File: src/rtl/lut_eval_pipe_if.sv
`default_nettype none
// ============================================================================
// Module   : lut_eval_pipe_if
// Brief    : Config, input and result handshake bundle for lut_eval_pipe.
//            f is one bit wider when LUT_EVAL_PARITY_EN is defined.
// Revision : 1.0 - initial release
// ============================================================================
interface lut_eval_pipe_if #(
   parameter int N_IN  = 4,
   parameter int N_OUT = 13
) ();
`ifdef LUT_EVAL_PARITY_EN
   localparam int c_w_f = N_OUT + 1;
`else
   localparam int c_w_f = N_OUT;
`endif

   logic             cfg_start;
   logic             cfg_we;
   logic [N_OUT-1:0] cfg_data;
   logic             in_valid;
   logic             in_ready;
   logic [N_IN-1:0]  x;
   logic             out_valid;
   logic             out_ready;
   logic [c_w_f-1:0] f;
   logic             loaded;

   modport master (
      output cfg_start, cfg_we, cfg_data, in_valid, x, out_ready,
      input  in_ready, out_valid, f, loaded
   );

   modport slave (
      input  cfg_start, cfg_we, cfg_data, in_valid, x, out_ready,
      output in_ready, out_valid, f, loaded
   );
endinterface
`default_nettype wire

File: src/rtl/lut_eval_pipe.sv
`default_nettype none
// ============================================================================
// Module   : lut_eval_pipe
// Brief    : Loadable truth-table evaluator, f = table[x], DEPTH-stage pipeline
//            with valid/ready flow control. Option macro: LUT_EVAL_PARITY_EN.
// Revision : 1.0 - initial release
// ============================================================================
module lut_eval_pipe #(
   parameter int N_IN  = 4,
   parameter int N_OUT = 13,
   parameter int DEPTH = 2
) (
   input  wire logic     clk,
   input  wire logic     rst,
   lut_eval_pipe_if.slave bus
);
`ifdef LUT_EVAL_PARITY_EN
   localparam int c_w_f = N_OUT + 1;
`else
   localparam int c_w_f = N_OUT;
`endif
   localparam int              c_n_words  = 1 << N_IN;
   localparam logic [N_IN-1:0] c_ptr_last = '1;

   typedef enum logic [1:0] {
      S_IDLE = 2'd0,
      S_LOAD = 2'd1,
      S_RUN  = 2'd2
   } state_t;

   state_t                      r_state;
   logic [N_IN-1:0]             r_ptr;
   logic                        r_loaded;
   logic [N_OUT-1:0]            r_tbl [c_n_words];
   logic [DEPTH-1:0]            r_v;
   logic [DEPTH-1:0][c_w_f-1:0] r_d;

   logic                        w_stall;
   logic                        w_flush;
   logic                        w_tbl_we;
   logic                        w_in_ready;
   logic                        w_accept;
   logic [N_OUT-1:0]            w_word;
   logic [c_w_f-1:0]            w_stage0;

   assign w_stall    = r_v[DEPTH-1] & ~bus.out_ready;
   assign w_flush    = (r_state == S_RUN) & bus.cfg_start;
   // A write coinciding with a load restart is discarded.
   assign w_tbl_we   = (r_state == S_LOAD) & bus.cfg_we & ~bus.cfg_start;
   assign w_in_ready = (r_state == S_RUN) & ~w_stall;
   assign w_accept   = bus.in_valid & w_in_ready;
   assign w_word     = r_tbl[bus.x];

`ifdef LUT_EVAL_PARITY_EN
   assign w_stage0 = {^w_word, w_word};
`else
   assign w_stage0 = w_word;
`endif

   always_ff @(posedge clk or posedge rst) begin
      if (rst) begin
         r_state  <= S_IDLE;
         r_ptr    <= '0;
         r_loaded <= 1'b0;
      end else begin
         case (r_state)
            S_IDLE: begin
               if (bus.cfg_start) begin
                  r_state <= S_LOAD;
                  r_ptr   <= '0;
               end
            end
            S_LOAD: begin
               if (bus.cfg_start) begin
                  r_ptr <= '0;
               end else if (bus.cfg_we) begin
                  r_ptr <= r_ptr + 1'b1;
                  if (r_ptr == c_ptr_last) begin
                     r_state  <= S_RUN;
                     r_loaded <= 1'b1;
                  end
               end
            end
            S_RUN: begin
               if (bus.cfg_start) begin
                  r_state  <= S_LOAD;
                  r_ptr    <= '0;
                  r_loaded <= 1'b0;
               end
            end
            default: begin
               r_state  <= S_IDLE;
               r_ptr    <= '0;
               r_loaded <= 1'b0;
            end
         endcase
      end
   end

   // Table storage carries no reset; contents are undefined until reloaded.
   always_ff @(posedge clk) begin
      if (w_tbl_we) begin
         r_tbl[r_ptr] <= bus.cfg_data;
      end
   end

   always_ff @(posedge clk or posedge rst) begin
      if (rst) begin
         r_v <= '0;
         r_d <= '0;
      end else if (w_flush) begin
         r_v <= '0;
      end else if (!w_stall) begin
         r_v[0] <= w_accept;
         if (w_accept) begin
            r_d[0] <= w_stage0;
         end
         for (int i = 1; i < DEPTH; i++) begin
            r_v[i] <= r_v[i-1];
            r_d[i] <= r_d[i-1];
         end
      end
   end

   assign bus.in_ready  = w_in_ready;
   assign bus.out_valid = r_v[DEPTH-1];
   assign bus.f         = r_d[DEPTH-1];
   assign bus.loaded    = r_loaded;

endmodule
`default_nettype wire

File: src/flat_wrapper.sv
// flat-port wrapper written by rule: the top's interface ports become plain ports
module lut_eval_pipe_flat 
#(
   parameter int N_IN  = 4,
   parameter int N_OUT = 13,
   parameter int DEPTH = 2
)
  (clk, rst, bus_cfg_start, bus_cfg_we, bus_cfg_data, bus_in_valid, bus_x, bus_out_ready, bus_in_ready, bus_out_valid, bus_f, bus_loaded);
  lut_eval_pipe_if #(.N_IN(N_IN), .N_OUT(N_OUT)) bus_i ();
  input  wire logic clk;
  input  wire logic rst;
  input wire logic [$bits(bus_i.cfg_start)-1:0] bus_cfg_start;
  input wire logic [$bits(bus_i.cfg_we)-1:0] bus_cfg_we;
  input wire logic [$bits(bus_i.cfg_data)-1:0] bus_cfg_data;
  input wire logic [$bits(bus_i.in_valid)-1:0] bus_in_valid;
  input wire logic [$bits(bus_i.x)-1:0] bus_x;
  input wire logic [$bits(bus_i.out_ready)-1:0] bus_out_ready;
  output wire logic [$bits(bus_i.in_ready)-1:0] bus_in_ready;
  output wire logic [$bits(bus_i.out_valid)-1:0] bus_out_valid;
  output wire logic [$bits(bus_i.f)-1:0] bus_f;
  output wire logic [$bits(bus_i.loaded)-1:0] bus_loaded;
  assign bus_i.cfg_start = bus_cfg_start;
  assign bus_i.cfg_we = bus_cfg_we;
  assign bus_i.cfg_data = bus_cfg_data;
  assign bus_i.in_valid = bus_in_valid;
  assign bus_i.x = bus_x;
  assign bus_i.out_ready = bus_out_ready;
  assign bus_in_ready = bus_i.in_ready;
  assign bus_out_valid = bus_i.out_valid;
  assign bus_f = bus_i.f;
  assign bus_loaded = bus_i.loaded;
  lut_eval_pipe #(.N_IN(N_IN), .N_OUT(N_OUT), .DEPTH(DEPTH)) u_core (.clk(clk), .rst(rst), .bus(bus_i));
endmodule
File: config.mk
export PLATFORM = ihp-sg13g2
export DESIGN_NAME = lut_eval_pipe_flat
export DESIGN_NICKNAME = d
export VERILOG_FILES = /design/src/rtl/lut_eval_pipe_if.sv /design/src/rtl/lut_eval_pipe.sv /design/src/flat_wrapper.sv
export SDC_FILE = /design/constraint.sdc
export NUM_CORES = 1
export LEC_CHECK = 0
export ABC_AREA = 1
export BUFFER_PORTS_ARGS = -buffer_cell sg13g2_buf_2
export CAP_MARGIN = 20
export CORE_MARGIN = 25
export CORE_UTILIZATION = 56
export CTS_BUF_LIST = sg13g2_buf_4
export DETAILED_ROUTE_END_ITERATION = 8
export PLACE_DENSITY_LB_ADDON = 0.1
export SYNTH_ARGS = -nofsm -noshare
export SYNTH_HDL_FRONTEND = slang
export SYNTH_SLANG_ARGS = --single-unit
File: constraint.sdc
create_clock -name clk -period 1.13 [get_ports clk]
set_input_delay 0.226 -clock clk [delete_from_list [all_inputs] [get_ports clk]]
set_output_delay 0.226 -clock clk [all_outputs]
set_load 0.05 [all_outputs]
## Word-level counts from Yosys, hierarchy flattened

Memories as Yosys holds them, arrays and structs flattened. A register that Yosys moved wholly into a read port is not among the register bits.
Index checks and enable logic that the tools add are counted.

| word-level totals | value |
|---|---|
| word-level logic and storage cells | 53 |
| output and inout port bits | 16 |
| memories kept | 1 |
| bits in writable memories | 208 |
| flip-flop bits (word level) | 22 |
| input port bits | 23 |

| operators by class | value |
|---|---|
| add/subtract/negate cells | 1 |
| equality and inequality tests | 10 |
| bitwise gates (word level) | 11 |
| multiplexer cells | 18 |
| reduce and logical (&&, ||, !) cells | 7 |

Memory list:

| memory | depth | bits a word | rd ports | clocked after Yosys merged registers in | wr ports | RTL line | text |
|---|---|---|---|---|---|---|---|
| u_core.r_tbl | 16 | 13 | 1 | 1 | 1 | lut_eval_pipe.sv:34 | `logic [N_OUT-1:0] r_tbl [c_n_words];` |

Operator list:

| kind | count |
|---|---|
| 2-bit 2-to-1 mux | 6 |
| 4-bit 2-to-1 mux | 3 |
| 2-bit != test, second input constant | 5 |
| 4-bit case mux with 2 select lines | 1 |
| 1-bit AND | 6 |
| 1-bit 2-to-1 mux | 6 |
| 1-bit NOT | 5 |
| 5-bit AND reduction | 1 |
| 4-bit by 1-bit adder with 4-bit output, second input constant | 1 |
| 4-bit equality test, second input constant | 1 |
| 2-bit case mux with 2 select lines | 1 |
| 2-bit AND reduction | 2 |
| 4-bit AND reduction | 1 |
| 3-bit != test, second input constant | 1 |
| 1-bit case mux with 3 select lines | 1 |
| 3-bit AND reduction | 1 |
| 2-bit by 1-bit equality test with 1-bit output, second input constant | 1 |
| 2-bit equality test, second input constant | 1 |
| 2-bit zero test | 1 |
| 2-bit by 1-bit != test with 1-bit output, second input constant | 1 |
| 2-bit OR reduction | 1 |

## Longest topological paths before layout

Gate-level depths: netlist of run 1.

| depth | value |
|---|---|
| depth in word-level cells | 7 |
| depth in mapped cells | 11 |
| depth with buffers taken out | 8 |

## Least setup slack after synthesis of run 1

Ideal clock, no wire load.

| timing | value |
|---|---|
| path kind | register -> register |
| start point | reg u_core.r_v[1] |
| end point | reg u_core.r_d[4] (netlist bit), read port of u_core.r_tbl |
| slack | -0.163 ns |
| clock period less this slack | 1.293 ns |
| buffers on the path | 2 |
| data arrival time | 1.176 ns |
| cell stages (with the launch flop) | 10 |
| path through | dfrbpq_1 nand2b_1 nand3_1 inv_1 nand3_1 buf_1 inv_1 buf_2 nand3_1 nand2_1 |

| between the ends | value |
|---|---|
| cells in the longest elaborated chain, start to end | 5 |

RTL lines:

| item | RTL line | text |
|---|---|---|
| start, declared | lut_eval_pipe.sv:35 | `logic [DEPTH-1:0] r_v;` |
| start signal, assigned by index | lut_eval_pipe.sv:119 | `r_v[i] <= r_v[i-1];` |
| 1-bit AND | lut_eval_pipe.sv:46 | `assign w_stall = r_v[DEPTH-1] & ~bus.out_ready;` |
| 1-bit NOT (no line) | n/a |  |
| 1-bit AND | lut_eval_pipe.sv:50 | `assign w_in_ready = (r_state == S_RUN) & ~w_stall;` |
| via bus_in_ready | flat_wrapper.sv:18 | `output wire logic [$bits(bus_i.in_ready)-1:0] bus_in_ready;` |
| 1-bit AND | lut_eval_pipe.sv:51 | `assign w_accept = bus.in_valid & w_in_ready;` |
| 3-bit AND reduction (no line) | n/a |  |
| end, declared | lut_eval_pipe.sv:36 | `logic [DEPTH-1:0][c_w_f-1:0] r_d;` |

The timed path passes the listed nets, and every way through them passes these cells.
A chain may end at the register's enable or synchronous reset.

## Worst setup path in the final report of run 1

| timing | value |
|---|---|
| start point | reg u_core.r_state[0] |
| end point | mem u_core.r_tbl[0][0] |

| between the ends | value |
|---|---|
| cells in the longest elaborated chain, start to end | 5 |

RTL lines:

| item | RTL line | text |
|---|---|---|
| start, declared | lut_eval_pipe.sv:31 | `state_t r_state;` |
| start signal, assigned | lut_eval_pipe.sv:62 | `r_state <= S_IDLE;` |
| start signal, assigned | lut_eval_pipe.sv:69 | `r_state <= S_LOAD;` |
| start signal, assigned | lut_eval_pipe.sv:79 | `r_state <= S_RUN;` |
| 2-bit by 1-bit equality test with 1-bit output | lut_eval_pipe.sv:49 | `assign w_tbl_we = (r_state == S_LOAD) & bus.cfg_we & ~bus.cfg_start;` |
| 1-bit AND (2 in series) | lut_eval_pipe.sv:49 |  |
| 1-bit 2-to-1 mux | lut_eval_pipe.sv:102 | `if (w_tbl_we) begin` |
| 1-bit 2-to-1 mux (implied by the code) | lut_eval_pipe.sv:103 | `r_tbl[r_ptr] <= bus.cfg_data;` |
| end, declared | lut_eval_pipe.sv:34 |  |

No other way between the ends.

==> impl_metrics.toml, run 1 <==
[pwr]
pwr_density_cell_mw_per_mm2 = 689
power_frac_clock_pct = 20.9
p_seq_share_pct = 69.0
pwr-share-comb_pct = 10.1
p_int_w = 0.0157
switching_share_pct = 18.4
leakagePower_nw = 811
peakVddDrop_mv = 19.3
power_w = 0.0193
switchingPower_w = 0.00355

[route]
route.metal3.wl_um = 20700
wl_metal2_um = 24400
wire_per_inst_um = 25.4
vias_per_cell = 5.58
drt-total-wl_um = 46700
ant_nets = 0
drc = 0
vias = 10271
wl_metal4_um = 1570
dr.pass1.iters = 4
drtIter0Drc = 556

[critical_path]
path_class = "reg2reg"
endpoint_kind = "flop"
startpoint_type = "flop"
cp.arrival_ns = 1.47
required_ns = 1.37
path_max_fanout = 8

[die]
die_width_um = 248
ios = 39
num_rows = 51
core-area_mm2 = 0.0379
die_y_um = 248
die_area_mm2 = 0.0613
tap_cells = 0
start_util_pct = 57.7

[cells_and_area]
fin_util_pct = 73.8
antennaDiodeCount = 0
design_area_mm2 = 0.0280
layout_commonest_cell = "nand2_1"
fin_cells = 1841
final_cell_mix = "nand2_1, dfrbpq_1, o21ai_1"
nets = 1838
area_growth_pct = 28.0
drive_above_1_share_pct = 18.1

[place]
place.gp.congestion = 0.502
dpl.cell_count = 1739
numPortBuffers = 38
dpl_cell_area_mm2 = 0.0250
hpwl_um = 34400

[timing]
max_freq_mhz = 819
hold_violations = 0
worstMarginPinSlew_ns = 0.274
fin_skew_ns = 0.0170
slew_headroom_pct = 89.1
fin_crit_sh_pct = 108
rsz0062_at_grt = "true"
layout_min_cycle_time_ns = 1.22
slew_viol_final = 0
fin_ws_ns = -0.0913
fin_hold_ws_ns = 0.113
finalSetupViolCount = 182
drv_fanout = 0

[run]
maxCapViolations = 0

[synth]
yosysTopAreaCellShare_pct = 54.4
ys_top_cells_by_area = "dfrbpq_1, nand2_1, o21ai_1, nand3_1, inv_1"
syn-mean-instance-area_um2 = 15.9
synth_cell_types = 22
netlist_instances = 1380
synth-seq-area-share_pct = 54.4
ys_ff_latch = 243
syn-cell-area_mm2 = 0.0219
yosysTopAreaCell = "dfrbpq_1"
ys_warn_count = 1

[hold_path]
worstHoldPathType = "in2reg"

[clocking]
cts-htree-levels = 3
cts_hold_buffers = 0
clk_pin_slew_ns = 0.05
cts_tree = "built"
cts.sinks = 243
max-clock-path-buffers = 3
cts_root_buffer = "buf_4"
cts_buffers = 51
insertion_delay_ns = 0.39

[grt]
first_global_vias = 10336
grt_max_degree = 9
grt-ovfl-total = 0
grt_first_pass_wirelength_um = 69900
track_usage_pct = 9.70
antenna_found_initial = 0

[outcome]
outcome = "finished with violations"
violations = "setup timing"
power groups by stage:
stage               Sequential (W)  Combinational (W)  Clock [W]
CTS                         0.0133            0.00183    0.00403
global placement            0.0134            0.00170          0
global route                0.0134            0.00217    0.00439
detailed placement          0.0135            0.00176          0
finish                      0.0133            0.00194    0.00404
floorplan                   0.0133            0.00119          0
metrics by stage:
stage / setup slack, ns / setup TNS (ns)
global placement: -0.198 / -6.38
detailed placement: -0.198 / -12.50
floorplan: -0.00526 / -0.0277
finish: -0.0913 / -9.38
global route: -0.203 / -27.67
CTS: -0.0721 / -5.35
final cells by class:
cell class,count,area [um^2]
clock buffer,57,827
clock inverter,22,127
fill,1706,9930
inverter,97,544
multi-input combinational,917,7860
sequential,243,11900
tie,208,1510
timing repair buffer,297,5230
routing by layer:
layer | GRT usage [%] | vias up | part of all wire [%]
Metal2 | 23.4 | 4650 | 52
Metal3 | 16.0 | 254 | 44
Metal5 | 0 | - | 0.045
Metal1 | - | 5365 | -
Metal4 | 0.169 | 2 | 3.4
state kept, by name, indices dropped and copies added (netlist names):
name and cells:
u_core.bus.f 13, u_core.r_d 13, u_core.r_v 2, u_core.r_tbl 208, u_core.r_ptr 4, u_core.bus.loaded 1, u_core.r_state 2
critical path: stages, from the launching register on:
cell and delay (ns):
dfrbpq_2 0.22, inv_8 0.03, nor2_2 0.07, nand2_2 0.06, nor2_2 0.12, buf_8 0.11, nand3_1 0.12, buf_8 0.15
buf_8 0.09, o21ai_1 0.11
cell families (layout without fill, tap and decap cells):
family,Yosys count,count (layout),synth area share (%)
simple gates,662,662,24.3
flops,243,243,54.4
compound gates,242,242,10.1
buf+inv,219,473,10.1
mux,13,13,1.08
other cells,1,208,0.0332
path summary, 6_finish.rpt:
| kind | start | endpoint | slack [ns] | depth (start not counted) |
|---|---|---|---|---|
| worst min-delay path | bus_cfg_data[10] | u_core.r_tbl[2][10] | 0.11 | 3 |
| max in group asynchronous | rst | u_core.r_ptr[3] | 0.66 | 3 |
| worst max register to register | u_core.r_state[0] | u_core.r_tbl[0][0] | -0.09 | 9 |
| worst max-delay path | u_core.r_state[0] | u_core.r_tbl[0][0] | -0.09 | 9 |
| worst min register to register | u_core.r_tbl[4][11] | u_core.r_tbl[4][11] | 0.29 | 2 |
| min in group asynchronous | rst | u_core.bus.f[4] | 0.18 | 2 |
synthesized netlist by cell type:
cell type	count
buf_4	24
and3_1	1
buf_16	11
inv_8	1
a221oi_1	1
nor2b_1	6
tiehi	1
o21ai_1	220
nand2_1	390
inv_1	96
a21oi_1	21
buf_1	55
nor2_1	12
nand2b_1	39
nor3_1	2
buf_2	23
nand2_2	22
buf_8	9
nor2_2	3
nand3_1	187
mux2_1	13
dfrbpq_1	243
timing repair:
action	in CTS	in global routing
setup buffers	17	9
gates resized for setup	79	95
setup endpoints to repair	100	232
pin swaps	4	16
No activity file was read; power rests on OpenSTA's default activity.
==> run 2: changes to the inputs <==
GPL_TIMING_DRIVEN = 0   (was default)
==> run 2 against run 1 <==
The flow still finishes with violations (setup timing). Die area is the same. Cell area grew 4.7%. Combinational power grew 12%. Count of clock-buffer cells in the layout is the same. First-iteration DRC count grew 44%. Sequential power is essentially flat. Total power grew 1.9%. Register-to-register slack lost 0.16 ns. Clock power grew 4%. Non-clock buffer count grew 30. Via count grew 11%. Critical endpoint is now u_core.r_tbl[13][0].
==> impl_metrics.toml, run 2 (same netlist as run 1, synthesis figures left out) <==
[outcome]
outcome = "finished with violations"
violations = "setup timing"

[pwr]
p_seq_share_pct = 67.5
p_int_w = 0.0158
power_frac_clock_pct = 21.4
power_w = 0.0197
pwr_density_cell_mw_per_mm2 = 671
leakagePower_nw = 785
peakVddDrop_mv = 18.8
switching_share_pct = 19.7
pwr-share-comb_pct = 11.0
switchingPower_w = 0.00388

[route]
vias = 11367
drt-total-wl_um = 59000
drc = 0
dr.pass1.iters = 5
vias_per_cell = 6.05
wire_per_inst_um = 31.4
ant_nets = 0
drtIter0Drc = 799

[clocking]
clk_pin_slew_ns = 0.05
cts-htree-levels = 3
cts_root_buffer = "buf_4"
cts_hold_buffers = 0
cts.sinks = 243
max-clock-path-buffers = 3
cts_tree = "built"
insertion_delay_ns = 0.41
cts_buffers = 50

[critical_path]
startpoint_type = "flop"
cp.arrival_ns = 1.64
path_class = "reg2reg"
required_ns = 1.39
cp_num_buf_inv = 6
slowest_delay_ns = 0.23
cp_slowest_cell = "dfrbpq_2"
path_max_fanout = 8
endpoint_kind = "flop"
crit_chain = "inv_8 > nor2_2 > nand2_2 > nor2_2 > buf_2 > buf_8 > nand3_1 > buf_8 > buf_16 > buf_16 > o21ai_1"
path_delay_family = "buffers and inverters"

[place]
dpl_cell_area_mm2 = 0.0244
numPortBuffers = 34
place.gp.congestion = 0.544
hpwl_um = 41800

[cells_and_area]
layout_commonest_cell = "nand2_1"
regMostFlops = "u_core.r_tbl"
nets = 1867
final-seq-area_mm2 = 0.0119
drive_above_1_share_pct = 18.7
final_cell_mix = "nand2_1, dfrbpq_1, o21ai_1"
multi_input_area_mm2 = 0.00791
num-fill-cells = 1488
area_growth_pct = 34.1
antennaDiodeCount = 0
largest_register_ffs = 208
design_area_mm2 = 0.0293

[timing]
drv_fanout = 0
rsz0062_at_grt = "true"
slew_headroom_pct = 85.5
fin_ws_ns = -0.252
finalSetupViolCount = 215
worstMarginPinSlew_ns = 0.364
slew_viol_final = 0
hold_violations = 0
fin_crit_sh_pct = 122
fin_skew_ns = 0.0249
layout_min_cycle_time_ns = 1.38
max_freq_mhz = 723

[die]
start_util_pct = 57.7
ios = 39
die_width_um = 248
tap_cells = 0
core-area_mm2 = 0.0379
die_y_um = 248
die_area_mm2 = 0.0613
num_rows = 51

[hold_path]
worstHoldPathType = "in2reg"

[grt]
grt_max_degree = 9
grt_first_pass_wirelength_um = 82500
antenna_found_initial = 0
grt-ovfl-total = 0
track_usage_pct = 12.1
first_global_vias = 10747

[run]
maxCapViolations = 0
## run 2: changes by cell type in the layout (fill, tap and decap cells not counted), moves of 8 or more
cell,before,now
nand2_1,365,357
inv_2,6,14
buf_1,82,114
buf_16,36,75
nand2_2,47,55
buf_8,87,61
buf_2,70,62
## run 2: worst paths after layout
path	to	slack [ns]	cells past startpoint	from
hold reg to reg	u_core.r_tbl[1][1]	0.29	2	u_core.r_tbl[1][1]
hold / removal	u_core.r_ptr[2]	0.07	3	bus_cfg_start
min in group asynchronous	u_core.r_state[0]	0.23	3	rst
max in group asynchronous	u_core.bus.f[6]	0.59	4	rst
setup reg to reg	u_core.r_tbl[13][0]	-0.25	11	u_core.r_state[0]
setup / recovery	u_core.r_tbl[13][0]	-0.25	11	u_core.r_state[0]
## run 2: power by group through the flow
stage | Combinational (W) | Sequential [W] | Clock (W)
3_3_place_gp | 0.00160 | 0.0134 | 0
4_1_cts | 0.00186 | 0.0132 | 0.00410
2_1_floorplan | 0.00119 | 0.0133 | 0
5_1_grt | 0.00235 | 0.0133 | 0.00451
3_5_place_dp | 0.00175 | 0.0134 | 0
6_report | 0.00217 | 0.0133 | 0.00421
## run 2: area by class of cell
| class | instances | share of cell area (%) |
|---|---|---|
| plain buffers | 120 | 8.33 |
| clock buffers | 57 | 2.82 |
| clock inverters | 29 | 0.606 |
| inverters | 97 | 1.90 |
| multi-input cells | 917 | 27.0 |
| flip-flops and latches | 243 | 40.6 |
| tie cells | 208 | 5.15 |
| repair buffers | 207 | 13.7 |
## run 2: timing repair
action | in CTS | in global routing
setup buffers | 51 | 44
setup endpoints to repair | 233 | 238
pin swaps | 17 | 19
hold endpoints to repair | 0 | 0
gates resized for setup | 241 | 158
## run 2: stage by stage
stage / setup WS, ns / hold slack (ns) / utilization, % / setup TNS, ns / std cells
after floorplan: -0.00526 / 0.265 / - / -0.0277 / 1587
after global placement: -0.522 / 0.275 / 62.5 / -45.92 / 1621
after global routing: -0.314 / 0.0320 / 77.3 / -50.24 / 1878
after detailed placement: -0.917 / 0.278 / 64.4 / -97.80 / 1718
after CTS: -0.241 / 0.0500 / 72.8 / -31.06 / 1853
final: -0.252 / 0.0690 / 77.3 / -35.85 / 1878
## run 2: metal layers
layer / GRT usage [%] / wire (um)
Metal2: 27.9 / 27100
Metal3: 19.6 / 25400
Metal4: 1.66 / 6070
Metal5: 0.135 / 403
## run 2: worst reg2reg max path: stages (launching register included)
cell and delay, ns:
dfrbpq_2 0.23, inv_8 0.03, nor2_2 0.06, nand2_2 0.07
nor2_2 0.10, buf_2 0.11, buf_8 0.08, nand3_1 0.18
buf_8 0.16, buf_16 0.08, buf_16 0.08, o21ai_1 0.09
==> run 3: changes to the inputs <==
==> constraint.sdc (replaced) <==
create_clock -name clk -period 1.13 [get_ports clk]
set_input_delay 0.113 -clock clk [delete_from_list [all_inputs] [get_ports clk]]
set_output_delay 0.113 -clock clk [all_outputs]
set_load 0.05 [all_outputs]
==> run 3 against run 2 <==
The run still ends with setup timing unresolved. Count of clock-buffer cells in the layout unchanged. Largest cell class unchanged. Clock skew about the same. Utilization decreased by 0.44 points. Flip-flop and latch count unchanged. Total power about the same. Final cell count increased by 0.11%. Via count about the same. First-iteration DRC count increased by 12%. Critical path depth increased by 2. Global-route usage about the same. Combinational power about the same. Sequential power about the same. Highest routed layer unchanged.
==> impl_metrics.toml, run 3 (same netlist as run 1, synthesis figures left out) <==
[grt]
first_global_vias = 10764
grt-ovfl-total = 0
grt_max_degree = 9
track_usage_pct = 12.1
grt_first_pass_wirelength_um = 82600
antenna_found_initial = 0

[critical_path]
slowest_delay_ns = 0.23
cp.arrival_ns = 1.63
crit_chain = "inv_8 > nor2_2 > nand2_2 > nor2_2 > buf_8 > buf_1 > buf_8 > nand2b_1 > buf_8 > buf_16 > buf_16 > buf_16 > o21ai_1"
startpoint_type = "flop"
endpoint_kind = "flop"
startpoint = "u_core.r_state[0]"
path_max_fanout = 8
cp_slowest_cell = "dfrbpq_2"
r2r-start = "u_core.r_state[0]"
required_ns = 1.40
path_class = "reg2reg"

[cells_and_area]
layout_commonest_cell = "nand2_1"
regMostFlops = "u_core.r_tbl"
area_growth_pct = 33.3
drive_above_1_share_pct = 18.0
nets = 1869
final_cell_mix = "nand2_1, dfrbpq_1, o21ai_1"
largest_register_ffs = 208
antennaDiodeCount = 0

[route]
ant_nets = 0
dr.pass1.iters = 5
drc = 0
vias = 11362
wire_per_inst_um = 31.6
vias_per_cell = 6.04
drt-total-wl_um = 59400
drtIter0Drc = 897

[place]
dpl_worst_slack_ns = -0.804
numPortBuffers = 34
hpwl_um = 41800
place.gp.congestion = 0.544

[hold_path]
worstHoldPathType = "in2reg"
hp-start = "bus_cfg_data[2]"

[outcome]
outcome = "finished with violations"
violations = "setup timing"

[timing]
fin_ws_ns = -0.226
hold_violations = 0
slew_viol_final = 0
worstMarginPinSlew_ns = 0.385
layout_min_cycle_time_ns = 1.36
fin_skew_ns = 0.0246
max_freq_mhz = 738
finalSetupViolCount = 216
drv_fanout = 0
fin_crit_sh_pct = 120
slew_headroom_pct = 84.7
rsz0062_at_grt = "true"

[clocking]
cts_tree = "built"
cts-htree-levels = 3
cts_buffers = 50
cts_root_buffer = "buf_4"
cts.sinks = 243
clk_pin_slew_ns = 0.05
max-clock-path-buffers = 3
insertion_delay_ns = 0.42

[pwr]
pwr_density_cell_mw_per_mm2 = 674
peakVddDrop_mv = 18.9
power_w = 0.0197
leakagePower_nw = 786

[die]
die_width_um = 248
tap_cells = 0
start_util_pct = 57.7
core-area_mm2 = 0.0379
die_y_um = 248
num_rows = 51
die_area_mm2 = 0.0613
ios = 39

[run]
maxCapViolations = 0
[run 3: cell types whose count changed in the layout (fill, tap and decap cells not counted), sizes merged]
cell,delta
dlygate4sd3,+5
buf,-3
[run 3: worst max-delay path, delay by kind of cell, from the launching register on]
family	cells	cell delay, ns
flip-flops	1	0.23
AND/OR/NAND/NOR	4	0.30
buffers and inverters	8	0.60
AO/OA/AOI/OAI	1	0.10
[run 3: stage by stage]
| stage | TNS (ns) | utilization (%) | area (um^2) | hold slack, ns | instances |
|---|---|---|---|---|---|
| finish | -34.19 | 76.9 | 29200 | 0.0420 | 1880 |
| global route | -46.12 | 76.9 | 29200 | 0.0138 | 1880 |
| CTS | -31.04 | 72.4 | 27500 | 0.0136 | 1857 |
| detailed placement | -89.86 | 64.4 | 24400 | 0.278 | 1718 |
| global placement | -34.57 | 62.5 | 23700 | 0.275 | 1621 |
| floorplan | -0.0277 | - | 23400 | 0.235 | 1587 |
[run 3: final timing paths]
path	slack, ns	end	cells past startpoint
min in group asynchronous	0.11	u_core.bus.f[5]	3
setup / recovery	-0.23	u_core.r_tbl[15][11]	13
setup reg to reg	-0.23	u_core.r_tbl[15][11]	13
hold / removal	0.04	u_core.r_tbl[0][2]	3
max in group asynchronous	0.72	u_core.bus.f[6]	4
hold reg to reg	0.29	u_core.r_tbl[4][2]	2
[run 3: where the power goes]
part	internal (W)	switching, W
registers	0.0129	0.000356
clock network	0.00195	0.00229
logic	0.000881	0.00126
total	0.0158	0.00390
[run 3: per-layer routing]
layer   routed length (um)  up-vias  global-route usage [%]
Metal4                5730       26                    1.49
Metal3               25700      660                    19.6
Metal1                   -     5425                       -
Metal2               27500     5251                    28.1
Metal5                 474        -                   0.135
[run 3: layout make-up]
cell class	count	area [um^2]
plain buffers	119	2370
flip-flops and latches	243	11900
clock inverters	29	178
multi-input cells	917	7900
tie cells	208	1510
fillers	1522	8770
inverters	97	552
clock buffers	57	827
repair buffers	210	3920
[run 3: timing repair]
action | CTS | global route
setup buffers | 51 | 44
hold endpoints to repair | 6 | 3
gates resized for setup | 203 | 163
hold buffers | 4 | 1
pin swaps | 8 | 16
endpoints found under the setup margin | 232 | 238
